$ cat src/rtl/minilogix_pkg.sv
// minilogix_pkg: shared FSM state encoding and sizing helpers for the minilogix config loader.
package minilogix_pkg;

    typedef enum logic [2:0] {IDLE, FETCH, LOW, HIGH, TAIL} state_t;

    function automatic int num_bytes(input int bits);
        return (bits + 7) / 8;
    endfunction

    // Counter width that never collapses to zero bits.
    function automatic int cnt_width(input int n);
        return n > 1 ? $clog2(n) : 1;
    endfunction

endpackage

$ cat src/rtl/minilogix_clkdiv.sv
// minilogix_clkdiv: counts DIV cycles while run is high and pulses phase_end on the last one.
// Dropping run clears the count, so every phase restarts from zero.
module minilogix_clkdiv
    import minilogix_pkg::*;
#(
    parameter int DIV = 2
) (
    input  logic clk,
    input  logic rst_n,
    input  logic run,
    output logic phase_end
);

    localparam int W = cnt_width(DIV);

    logic [W-1:0] cnt;

    assign phase_end = run && (cnt == W'(DIV - 1));

    always_ff @(posedge clk or negedge rst_n) begin
        if (!rst_n)
            cnt <= '0;
        else
            cnt <= (phase_end || !run) ? '0 : cnt + W'(1);
    end

endmodule

$ cat src/rtl/minilogix_cfg_loader.sv
// minilogix_cfg_loader: turns a valid/ready byte stream into the minilogix1 serial load protocol
// (load_en / load_clk / load_dat), MSB first, with load_clk derived from clk by CLK_DIV.
module minilogix_cfg_loader
    import minilogix_pkg::*;
#(
    parameter int CFG_BITS = 20,
    parameter int CLK_DIV  = 2
) (
    input  logic       clk,
    input  logic       rst_n,
    input  logic       i_start,
    input  logic       i_abort,
    input  logic [7:0] i_byte_data,
    input  logic       i_byte_valid,
    output logic       o_byte_ready,
    output logic       o_load_en,
    output logic       o_load_clk,
    output logic       o_load_dat,
    output logic       o_busy,
    output logic       o_done,
    output logic       o_err
);

    localparam int BW = cnt_width(CFG_BITS + 1);

    state_t        state, state_nxt;
    logic [7:0]    shift, shift_nxt;
    logic [BW-1:0] bits_left, bits_left_nxt;
    logic [2:0]    bit_cnt, bit_cnt_nxt;
    logic          run, phase_end, take, dat_nxt;

    assign run  = (state == LOW) || (state == HIGH) || (state == TAIL);
    assign take = (state == FETCH) && i_byte_valid && o_byte_ready;

    minilogix_clkdiv #(.DIV(CLK_DIV)) u_clkdiv (
        .clk       (clk),
        .rst_n     (rst_n),
        .run       (run),
        .phase_end (phase_end)
    );

    always_comb begin
        state_nxt     = state;
        shift_nxt     = shift;
        bits_left_nxt = bits_left;
        bit_cnt_nxt   = bit_cnt;
        case (state)
            IDLE: if (i_start) begin
                state_nxt     = FETCH;
                bits_left_nxt = BW'(CFG_BITS);
                bit_cnt_nxt   = 3'd0;
            end
            FETCH: if (take) begin
                state_nxt = LOW;
                shift_nxt = i_byte_data;
            end
            LOW: if (phase_end) state_nxt = HIGH;
            // The last byte may end early: bits_left reaching zero wins over byte exhaustion.
            HIGH: if (phase_end) begin
                shift_nxt     = {shift[6:0], 1'b0};
                bits_left_nxt = bits_left - BW'(1);
                bit_cnt_nxt   = bit_cnt + 3'd1;
                state_nxt     = (bits_left == BW'(1)) ? TAIL : (bit_cnt == 3'd7) ? FETCH : LOW;
            end
            TAIL: if (phase_end) state_nxt = IDLE;
            default: state_nxt = IDLE;
        endcase
        if (i_abort && state != IDLE)
            state_nxt = IDLE;
        if (state_nxt == IDLE)
            shift_nxt = 8'h00;
        dat_nxt = (state_nxt == LOW) ? shift_nxt[7] : (state_nxt == IDLE) ? 1'b0 : o_load_dat;
    end

    always_ff @(posedge clk or negedge rst_n) begin
        if (!rst_n) begin
            state        <= IDLE;
            shift        <= '0;
            bits_left    <= '0;
            bit_cnt      <= '0;
            o_byte_ready <= 1'b0;
            o_load_en    <= 1'b0;
            o_load_clk   <= 1'b0;
            o_load_dat   <= 1'b0;
            o_busy       <= 1'b0;
            o_done       <= 1'b0;
            o_err        <= 1'b0;
        end else begin
            state        <= state_nxt;
            shift        <= shift_nxt;
            bits_left    <= bits_left_nxt;
            bit_cnt      <= bit_cnt_nxt;
            o_byte_ready <= state_nxt == FETCH;
            o_load_en    <= state_nxt != IDLE;
            o_load_clk   <= state_nxt == HIGH;
            o_load_dat   <= dat_nxt;
            o_busy       <= state_nxt != IDLE;
            o_done       <= (state == TAIL) && phase_end && !i_abort;
            if (state == IDLE && i_start)
                o_err <= 1'b0;
            else if (state != IDLE && i_abort)
                o_err <= 1'b1;
        end
    end

endmodule

$ cat config.mk
export PLATFORM = ihp-sg13g2
export DESIGN_NAME = minilogix_cfg_loader
export DESIGN_NICKNAME = d
export VERILOG_FILES = /design/src/rtl/minilogix_pkg.sv /design/src/rtl/minilogix_clkdiv.sv /design/src/rtl/minilogix_cfg_loader.sv
export SDC_FILE = /design/constraint.sdc
export NUM_CORES = 1
export LEC_CHECK = 0
export BUFFER_PORTS_ARGS = -buffer_cell sg13g2_buf_2
export CAP_MARGIN = 20
export CORE_MARGIN = 25
export CORE_UTILIZATION = 35
export CTS_BUF_LIST = sg13g2_buf_4 sg13g2_buf_8
export CTS_CLUSTER_SIZE = 5
export DETAILED_ROUTE_END_ITERATION = 12
export PLACE_DENSITY = 0.55
export SLEW_MARGIN = 15
export SYNTH_ARGS = -nofsm -noshare
export SYNTH_HDL_FRONTEND = slang
export SYNTH_SLANG_ARGS = --single-unit
$ cat constraint.sdc
create_clock -name clk -period 1.68 [get_ports clk]
set_input_delay 0.084 -clock clk [delete_from_list [all_inputs] [get_ports clk]]
set_output_delay 0.084 -clock clk [all_outputs]
set_load 0.03 [all_outputs]
# ---- Yosys cells after proc, flatten, opt, wreduce, memory -nomap -nowiden
# Cells that the tools add are included.
dict set report op_classes {
  n_reduce_logical 22
  muxes 24
  n_addsub 3
  n_eq_ne 13
}
# cell n
set op_table {}
lappend op_table {{3-bit two-way mux} 9}
lappend op_table {{8-bit two-way mux} 3}
lappend op_table {{8-bit case mux with 2 select lines} 1}
lappend op_table {{3-bit case mux with 5 select lines} 1}
lappend op_table {{3-bit by 2-bit == test with 1-bit output (second input constant)} 4}
lappend op_table {{5-bit two-way mux} 2}
lappend op_table {{5-bit case mux with 2 select lines} 1}
lappend op_table {{3-bit nonzero test} 3}
lappend op_table {{1-bit logical AND} 7}
lappend op_table {{3-bit by 1-bit == test with 1-bit output (second input constant)} 2}
lappend op_table {{3-bit == test (second input constant)} 2}
lappend op_table {{3-bit zero test} 2}
lappend op_table {{3-bit by 2-bit != test with 1-bit output (second input constant)} 2}
lappend op_table {{3-bit case mux with 2 select lines} 1}
lappend op_table {{3-bit AND reduction} 2}
lappend op_table {{2-bit nonzero test} 3}
lappend op_table {{5-bit by 1-bit == test with 1-bit output (second input constant)} 1}
lappend op_table {{1-bit two-way mux} 5}
lappend op_table {{5-bit by 1-bit subtractor with 5-bit output (second input constant)} 1}
lappend op_table {{2-bit != test (second input constant)} 2}
lappend op_table {{3-bit by 1-bit adder with 3-bit output (second input constant)} 1}
lappend op_table {{1-bit logical OR} 3}
lappend op_table {{1-bit zero test} 2}
lappend op_table {{2-bit two-way mux} 1}
lappend op_table {{1-bit adder (second input constant)} 1}
dict set report word_totals {
  word_cells 74
  register_bits 26
  in_bits 13
  output_inout_bits 7
}

# ---- Longest topological paths before layout
# Gate-level depths: netlist of the first run.
dict set report depth {
  word_depth 10
  depth_mapped 8
  depth_no_buf 6
}

# ---- By module
# A second synthesis of the first run with hierarchy kept.
dict set report hier_totals {
  hier_cells 146
  area_unflattened_um2 2511.0
}
# mod area_each_um2 cells_each instances seq_area_each_um2
set by_module_without_submodules {}
lappend by_module_without_submodules {minilogix_cfg_loader 2440.3 143 1 1224.7}
lappend by_module_without_submodules {minilogix_clkdiv 70.8 3 1 49.0}

# ---- Worst setup path after synthesis of the first run
# No wires, ideal clock.
dict set report synth_path {
  kind {reg2reg}
  from {register state[2]}
  to {register bits_left[3]}
  stages_incl_launch_ff 9
  arrival_ns 1.067
  path_slack_ns 0.493
  required_time_ns 1.560
  path_buffers 2
  setup_time_ns 0.120
  period_less_slack_ns 1.187
  cell_sequence {dfrbpq_1 -> buf_8 -> nand3b_1 -> or2_2 -> buf_4 -> nor3_1 -> nor2b_1 -> xnor2_1 -> nor2_1}
}
dict set report synth_via {
  elab_chain_cells 6
  elab_cells_between_ends 12
  classes_between {eq/ne: 5; mux: 1; reduce/logical: 6}
}
# item line
set synth_lines {}
lappend synth_lines {{start, declared} minilogix_cfg_loader.sv:26} ;# state_t state, state_nxt;
lappend synth_lines {{start signal, assigned} minilogix_cfg_loader.sv:89} ;# state <= state_nxt;
lappend synth_lines {{3-bit by 2-bit == test with 1-bit output, on equally long branches} {minilogix_cfg_loader.sv:32, minilogix_cfg_loader.sv:47}}
lappend synth_lines {{1-bit logical OR (2 in series)} minilogix_cfg_loader.sv:32} ;# assign run = (state == LOW) || (state == HIGH) || (state == TAIL);
lappend synth_lines {{1-bit logical AND} minilogix_clkdiv.sv:18} ;# assign phase_end = run && (cnt == W'(DIV - 1));
lappend synth_lines {{2-bit != test (no line)} n/a}
lappend synth_lines {{3-bit AND reduction (no line)} n/a}
lappend synth_lines {{end signal, assigned} minilogix_cfg_loader.sv:91} ;# bits_left <= bits_left_nxt;
lappend synth_lines {{end, declared} minilogix_cfg_loader.sv:28} ;# logic [BW-1:0] bits_left, bits_left_nxt;
# Several ways; a longest one is shown, not always the timed one.
# A chain may end at the register's enable or synchronous reset.

# ---- Worst setup path after layout of the first run
dict set report layout_path {
  from {register state[0]}
  to {register shift[3]}
}
dict set report layout_via {
  elab_chain_cells 10
  elab_cells_between_ends 26
  classes_between {eq/ne: 6; mux: 9; reduce/logical: 11}
}
# item line
set layout_lines {}
lappend layout_lines {{3-bit by 2-bit == test with 1-bit output} {minilogix_cfg_loader.sv:32, minilogix_cfg_loader.sv:47}}
lappend layout_lines {{1-bit logical OR (2 in series)} minilogix_cfg_loader.sv:32}
lappend layout_lines {{1-bit logical AND} minilogix_clkdiv.sv:18}
lappend layout_lines {{3-bit two-way mux, on equally long branches} {minilogix_cfg_loader.sv:65, minilogix_cfg_loader.sv:57, minilogix_cfg_loader.sv:59}}
lappend layout_lines {{3-bit case mux with 5 select lines} minilogix_cfg_loader.sv:47} ;# case (state)
lappend layout_lines {{3-bit two-way mux *} minilogix_cfg_loader.sv:68} ;# if (i_abort && state != IDLE)
lappend layout_lines {{net state_nxt[2]} minilogix_cfg_loader.sv:26}
lappend layout_lines {{3-bit zero test *} minilogix_cfg_loader.sv:70} ;# if (state_nxt == IDLE)
lappend layout_lines {{3-bit by 2-bit != test with 1-bit output (no line) or 3-bit nonzero test (tied branches)} n/a}
lappend layout_lines {{3-bit AND reduction (no line)} n/a}
lappend layout_lines {{end signal, assigned} minilogix_cfg_loader.sv:90} ;# shift <= shift_nxt;
lappend layout_lines {{end, declared} minilogix_cfg_loader.sv:27} ;# logic [7:0] shift, shift_nxt;
# Mark *: on every way through the listed nets, which the timed path passes. The rest lies on a longest branch.

==> metrics.yaml, run 1 <==
timing:
  relSlewSlack_pct: 90.6
  slew_viol_final: 0
  finalWorstSetupSlack_ns: 0.304
  worst_clock_skew_ns: 0.00305
  final.setup.tns_ns: 0
  fin_crit_ns: 1.38
  finalCritPeriodShare_pct: 81.9
  fanout_violations: 0
  rsz0062_at_grt: "no"
  timing_worst_slew_pin_value_ns: 0.235
  setup-violations-final: 0
  final_hold_viol_count: 0
  max_frequency_ghz: 0.727
cells_and_area:
  register_area_um2: 1270
  insertedDiodeCount: 0
  synthToLayoutAreaGrowth_pct: 11.7
  postLayoutCellArea_um2: 2500
  final_layout_fill_cell_count: 371
  area_of_the_multi_input_gates_um2: 884
  final_layout_size_suffix_gt1_share_pct: 19.2
  final_nets: 169
setup_path:
  criticalPathCategory: "flop to flop"
  cp-end-kind: "flop"
  cp.buffers_inverters: 1
  worstPathArrival_ns: 1.45
  reg2regPathDepth: 7
  cp_cell_sequence: "nand3b_1 -> or2_2 -> o21ai_1 -> nor2b_2 -> nor2_2 -> buf_1 -> a21oi_1"
  worst-path-stages: 7
  crit_fanout: 8
  worst_setup_path_start_kind: "flop"
  critical-path-slowest-cell: "dfrbpq_1"
  path_delay_family: "simple AND/OR/NAND/NOR gates"
  required_ns: 1.75
  critical-path-max-stage-delay_ns: 0.26
clock_tree:
  clock_tree_buffer_depth: 2
  postCtsSetupRepairBufs: 0
  cts_num_sinks: 26
  cts_hold_buf: 0
  clk_root_buffer_cell: "buf_4"
  tritoncts.num_buffers: 5
  cts_tree: "done"
  clkLatencyLatePin_ns: 0.20
  post_cts_resize_count: 0
  clock_tree.htree_level_count: 2
  clkTransAtPathRegs_ns: 0.05
place:
  post-place-ws_ns: 0.315
  gpl.final_weighted_congestion: 0.472
  place_area_um2: 2420
  numPortBuffers: 19
  hpwlAfterDp_mm: 3.04
die:
  core_area_um2: 5990
  tapCellCount: 0
  design.portCount: 20
  die_height_um: 130
  floorplan.initialDensity_pct: 37.4
  die-area_um2: 16900
  die_w_um: 130
  rows: 20
power:
  irDropWorstVdd_mv: 3.63
  switch_share_pct: 26.5
  power.clock.fraction_pct: 13.9
  cellLeakagePower_uw: 0.227
  cell_internal_pwr_uw: 1300
  power.net_switching_uw: 468
  power_per_cell_area_nw_per_um2: 708
  power.share.combinational_pct: 24.1
  pwr-share-seq_pct: 62.0
drt:
  highest_metal_used: "Metal4"
  metal3_wirelength_mm: 1.81
  wl_per_cell_um: 25.0
  detail_route_antenna_nets: 0
  post_drt_via_cell_ratio: 6.17
  drt_pass_1_iters: 4
  num_vias: 962
  metal4_length_um: 72
  wirelength_mm: 3.90
  drt_iter0_drc: 23
  drc: 0
  wl_metal2_mm: 2.01
synthesis:
  yosysWarningCount: 1
  netlist_area_um2: 2240
  yosysSeqAreaShare_pct: 56.9
  synth.net_count: 138
  avgSynthCellArea_um2: 17.9
  post_synth_inst_count: 125
  synth_flop_cell: "dfrbpq_1"
  ys_ff_latch: 26
  post_synth_num_cell_types: 26
global_routing:
  first_global_vias: 963
  grt.total_usage_pct: 3.27
  grt_start_max_net_pins: 9
  grt_overflow: 0
  wire_length_of_the_first_global_routing_pass_mm: 6.16
  antenna_found_initial: 0
flow_run:
  max_cap_violations: 0
worst_hold_path:
  hold_path_depth: 2
  min_path_type: "input port to flop"
outcome:
  run_status: "finished clean"
==> per-layer routing <==
| metal | vias to the layer above | GRT usage, % |
|---|---|---|
| Metal1 | 519 | - |
| Metal2 | 432 | 7.94 |
| Metal3 | 11 | 5.43 |
| Metal4 | 0 | 0 |
| Metal5 | - | 0 |
==> kinds of logic (layout without fill, tap and decap cells) <==
logic type	count (synthesis)	after routing	synth area share, %
buffers and inverters	8	39	3.65
AO/OA/AOI/OAI	24	24	10.8
AND/OR/NAND/NOR	61	61	24.6
flip-flops	26	26	56.9
multiplexers	1	1	0.810
XOR/XNOR	5	5	3.24
==> registers in the layout (all words and copies together), names as in the netlist <==
signal,flops
bit_cnt,3
bits_left,5
o_busy,1
o_byte_ready,1
o_done,1
o_err,1
o_load_clk,1
o_load_dat,1
shift,8
state,3
u_clkdiv.cnt,1
==> Yosys cell counts (all sizes together), types with 3 or more instances <==
cell type	instances	area [um^2]
a21oi	10	90.7
dfrbpq	26	1270
nor2b	6	58.1
inv	4	21.8
nand3	4	36.3
o21ai	5	45.4
nand2	15	109
a22oi	7	75.9
nor2	14	112
xor2	3	43.5
buf	4	59.9
and2	4	36.3
nand3b	4	50.8
nor3	7	63.5
==> stage by stage <==
step / util (%) / instances / total power, uW / hold WS (ns)
finish: 41.8 / 156 / 1770 / 0.0281
global route: 41.8 / 156 / 1860 / 0.0134
CTS: 41.8 / 156 / 1790 / 0.0175
detailed placement: 40.4 / 149 / 1540 / 0.234
global placement: 40.4 / 149 / 1540 / 0.241
floorplan: - / 125 / 1390 / 0.142
==> final timing paths <==
path                            startpoint         end  slack, ns
worst max-delay path              state[0]    shift[3]       0.30
worst min register to register    shift[4]    shift[4]       0.31
worst max register to register    state[0]    shift[3]       0.30
max in group asynchronous            rst_n  bit_cnt[1]       1.10
min in group asynchronous            rst_n    shift[6]       0.10
worst min-delay path               i_abort      o_done       0.03
==> power by group through the flow <==
stage	sequential, uW	clock, uW	combinational, uW
after global routing	1110	278	474
after floorplan	1130	0	256
after CTS	1100	259	434
after global placement	1100	0	431
final	1100	246	427
after detailed placement	1110	0	432
==> cell type report <==
cell class	count	share of cell area, %
Inverter	4	0.871
Multi-Input combinational cell	91	35.3
Sequential cell	26	50.9
Clock inverter	2	0.435
Clock buffer	5	2.90
Timing Repair Buffer	28	9.51
==> placed cells by master (no fill, tap or decap), drive strengths merged, types with 2 or more instances in the layout <==
cell / Yosys / final
buf: 4 / 33
dfrbpq: 26 / 26
nand2: 15 / 15
nor2: 14 / 14
a21oi: 10 / 10
nor3: 7 / 7
a22oi: 7 / 7
inv: 4 / 6
nor2b: 6 / 6
o21ai: 5 / 5
nand3b: 4 / 4
nand3: 4 / 4
and2: 4 / 4
xor2: 3 / 3
and3: 2 / 2
nor4: 2 / 2
a221oi: 2 / 2
xnor2: 2 / 2
(Power assumes the default switching activity.)
==> inputs of run 2 (changes only) <==
--- a/config.mk
+++ b/config.mk
@@ -5,6 +5,7 @@
 export SDC_FILE = /design/constraint.sdc
 export NUM_CORES = 1
 export LEC_CHECK = 0
+export ABC_AREA = 1
 export BUFFER_PORTS_ARGS = -buffer_cell sg13g2_buf_2
 export CAP_MARGIN = 20
 export CORE_MARGIN = 25
@@ -12,7 +13,7 @@
 export CTS_BUF_LIST = sg13g2_buf_4 sg13g2_buf_8
 export CTS_CLUSTER_SIZE = 5
 export DETAILED_ROUTE_END_ITERATION = 12
-export PLACE_DENSITY = 0.55
+export PLACE_DENSITY = 0.57
 export SLEW_MARGIN = 15
 export SYNTH_ARGS = -nofsm -noshare
 export SYNTH_HDL_FRONTEND = slang
==> constraint.sdc (replaced) <==
create_clock -name clk -period 1.13 [get_ports clk]
set_input_delay 0.0565 -clock clk [delete_from_list [all_inputs] [get_ports clk]]
set_output_delay 0.0565 -clock clk [all_outputs]
set_load 0.03 [all_outputs]
==> run 2 against run 1 <==
Against the previous run: area after synthesis up 4.6%; wire length up 12%; cell area increased by 16%; maximum frequency grew 28%; synthesized cell count grew 20%; non-clock buffer count grew 21; utilization grew 3.3 points; clock power up 49%; largest cell class unchanged.
==> metrics.yaml, run 2 <==
power:
  power_per_cell_area_nw_per_um2: 1120  # +58%
  irDropWorstVdd_mv: 10.1  # +180%
  total_power_uw: 3240  # +83%
  cellLeakagePower_uw: 0.235  # +3.6%
drt:
  num_vias: 1132  # +18%
  drt_iter0_drc: 45  # +96%
  drc: 0  # unchanged
  highest_metal_used: "Metal4"
  wl_metal2_mm: 2.38  # +19%
  metal4_length_um: 48  # -33%
  wl_per_cell_um: 21.2  # -15%
  metal3_wirelength_mm: 1.91  # +5.5%
  detail_route_antenna_nets: 0  # unchanged
  post_drt_via_cell_ratio: 5.52  # -10%
  wirelength_mm: 4.35  # +12%
  drt_pass_1_iters: 4  # unchanged
synthesis:
  post_synth_inst_count: 150  # +20%
  netlist_area_um2: 2340  # +4.6%
  yosysSeqAreaShare_pct: 54.4  # -2.5 points
  post-synth-top-count-cell: "dfrbpq_1"
  yosysTopAreaCellShare_pct: 54.4  # -2.5 points
  synth.net_count: 163  # +18%
  synth_flop_cell: "dfrbpq_1"
  synth.top_cells.by_area: "dfrbpq_1, nand2_1, inv_1"
  synth_top_cell_by_area: "dfrbpq_1"
  synthTopCellsByCount: "dfrbpq_1, inv_1, nand2_1"
  post_synth_num_cell_types: 23  # -12%
  avgSynthCellArea_um2: 15.6  # -13%
  yosysWarningCount: 1  # unchanged
  ys_ff_latch: 26  # unchanged
place:
  hpwlAfterDp_mm: 3.25  # +7.0%
  post-place-ws_ns: 0.00786  # -0.307 ns
  numPortBuffers: 19  # unchanged
  gpl.final_weighted_congestion: 0.474  # +0.47%
  dp.cells: 182  # +22%
die:
  tapCellCount: 0  # unchanged
  floorplan.initialDensity_pct: 36.4  # -1.0 points
  die-area_um2: 17400  # +2.8%
  design.portCount: 20  # unchanged
  die_w_um: 132  # +1.4%
  rows: 21  # +5.0%
  die_height_um: 132  # +1.4%
  core_area_um2: 6440  # +7.5%
flow_run:
  max_cap_violations: 0  # unchanged
clock_tree:
  cts_num_sinks: 26  # unchanged
  cts_tree: "done"
  clock_tree.htree_level_count: 2  # unchanged
  tritoncts.num_buffers: 5  # unchanged
  clock_tree_buffer_depth: 2  # unchanged
  clk_root_buffer_cell: "buf_4"
  clkTransAtPathRegs_ns: 0.05  # about the same
  clkLatencyLatePin_ns: 0.20  # about the same
cells_and_area:
  largest_register_ffs: 8  # unchanged
  final_cell_mix: "buf_1, inv_1, dfrbpq_1, buf_2, nand2_1"
  final_layout_size_suffix_gt1_share_pct: 30.7  # +12 points
  finish.utilization_pct: 45.0  # +3.3 points
  final_nets: 218  # +29%
  area_of_the_multi_input_gates_um2: 936  # +6.0%
  finalNonFillerCells: 205  # +31%
  insertedDiodeCount: 0  # unchanged
  register_area_um2: 1280  # +0.71%
  final_common_cell: "buf_1"
  final_layout_fill_cell_count: 400  # +7.8%
  synthToLayoutAreaGrowth_pct: 23.8
  largest-register: "shift"
  reg_top3: "shift (8), bits_left (5)"
setup_path:
  crit_fanout: 6  # -2
  worstPathArrival_ns: 1.15  # -0.30 ns
  critical-path-slowest-cell: "dfrbpq_2"
  r2r_slack_ns: 0.06  # -0.25 ns
  cp-end-kind: "flop"
  path_common_cell: "nor2_2"
  crit-reg2reg-launch: "state[2]"
  criticalPathCategory: "flop to flop"
  worst_setup_path_start_kind: "flop"
  required_ns: 1.21  # -0.54 ns
  reg2regPathDepth: 9  # +2
  cp_cell_sequence: "nor2_2 -> nand3_1 -> buf_2 -> inv_4 -> nor2_2 -> buf_1 -> nor2_2 -> o21ai_1 -> nor2b_1"
  critical-path-max-stage-delay_ns: 0.22  # -0.04 ns
  worst_r2r_endpoint: "bit_cnt[1]"
timing:
  finalWorstSetupSlack_ns: 0.0555  # -0.248 ns
  final_hold_viol_count: 0  # unchanged
  setup-violations-final: 0  # unchanged
  hold_slack_ns: 0.101  # +0.0732 ns
  slew_viol_final: 0  # unchanged
  finalCritPeriodShare_pct: 95.1  # +13 points
  max_frequency_ghz: 0.931  # +28%
  timing_worst_slew_pin_value_ns: 0.224  # -0.0115 ns
  relSlewSlack_pct: 91.1  # +0.46 points
  rsz0062_at_grt: "yes"
  fanout_violations: 0  # unchanged
  worst_clock_skew_ns: 0.00367  # +0.000618 ns
  fin_crit_ns: 1.07  # -0.302 ns
global_routing:
  grt_start_max_net_pins: 9  # unchanged
  antenna_found_initial: 0  # unchanged
  first_global_vias: 1193  # +24%
  grt_overflow: 0  # unchanged
  wire_length_of_the_first_global_routing_pass_mm: 6.97  # +13%
  grt.total_usage_pct: 3.55  # +0.28 points
worst_hold_path:
  min_path_type: "input port to async pin"
outcome:
  run_status: "finished clean"
-- run 2: routing by layer --
metal   global-route usage [%]  vias to the layer above
Metal5                       0                        -
Metal4                       0                        0
Metal3                    5.70                       12
Metal2                    8.86                      505
Metal1                       -                      615
-- run 2: worst max path at each step --
stage / cells after the start / endpoint / slack (ns) / start
2_1_floorplan: 9 / shift[0] / 0.15 / o_byte_ready
3_3_place_gp: 9 / shift[2] / 0.03 / state[0]
3_5_place_dp: 9 / shift[0] / 0.008 / state[0]
4_1_cts: 7 / shift[5] / 0.003 / state[2]
5_1_grt: 9 / bits_left[2] / -0.05 / state[2]
6_report: 9 / bit_cnt[1] / 0.06 / state[2]
-- run 2: layout make-up --
| type | instances | share of cell area (%) |
|---|---|---|
| Sequential cell | 26 | 44.2 |
| Inverter | 26 | 5.57 |
| Clock buffer | 5 | 2.50 |
| Multi-Input combinational cell | 97 | 32.3 |
| Clock inverter | 2 | 0.375 |
| Timing Repair Buffer | 49 | 15.0 |
-- run 2: logic make-up after synthesis --
group / share of synthesized area [%]
simple gates: 27.6
buf+inv: 7.05
flops: 54.4
compound gates: 10.4
xor+xnor: 0.620
-- run 2: metrics by stage --
stage               instance area [um^2]  setup TNS (ns)
global placement                    2640               0
detailed placement                  2640               0
floorplan                           2340               0
CTS                                 2740               0
global route                        2900          -0.131
finish                              2900               0
-- run 2: what timing repair did --
item	4_1_cts	5_1_grt
endpoints found under the hold margin	1	0
hold buffers	1	0
resized for setup	1	16
setup buffers	0	15
pin swaps	0	8
setup endpoints to repair	2	15
-- run 2: report_power, final --
part	switching, uW	internal (uW)	total (uW)
combinational	632	503	1130
sequential	125	1620	1740
clock	198	169	367
-- run 2: worst max-delay path, delay by kind of cell, from the launching register on --
family	cells	cell delay, ns
DFF	1	0.22
and+or+nand+nor	5	0.41
buffers and inverters	3	0.26
AOI/OAI and AO/OA	1	0.06
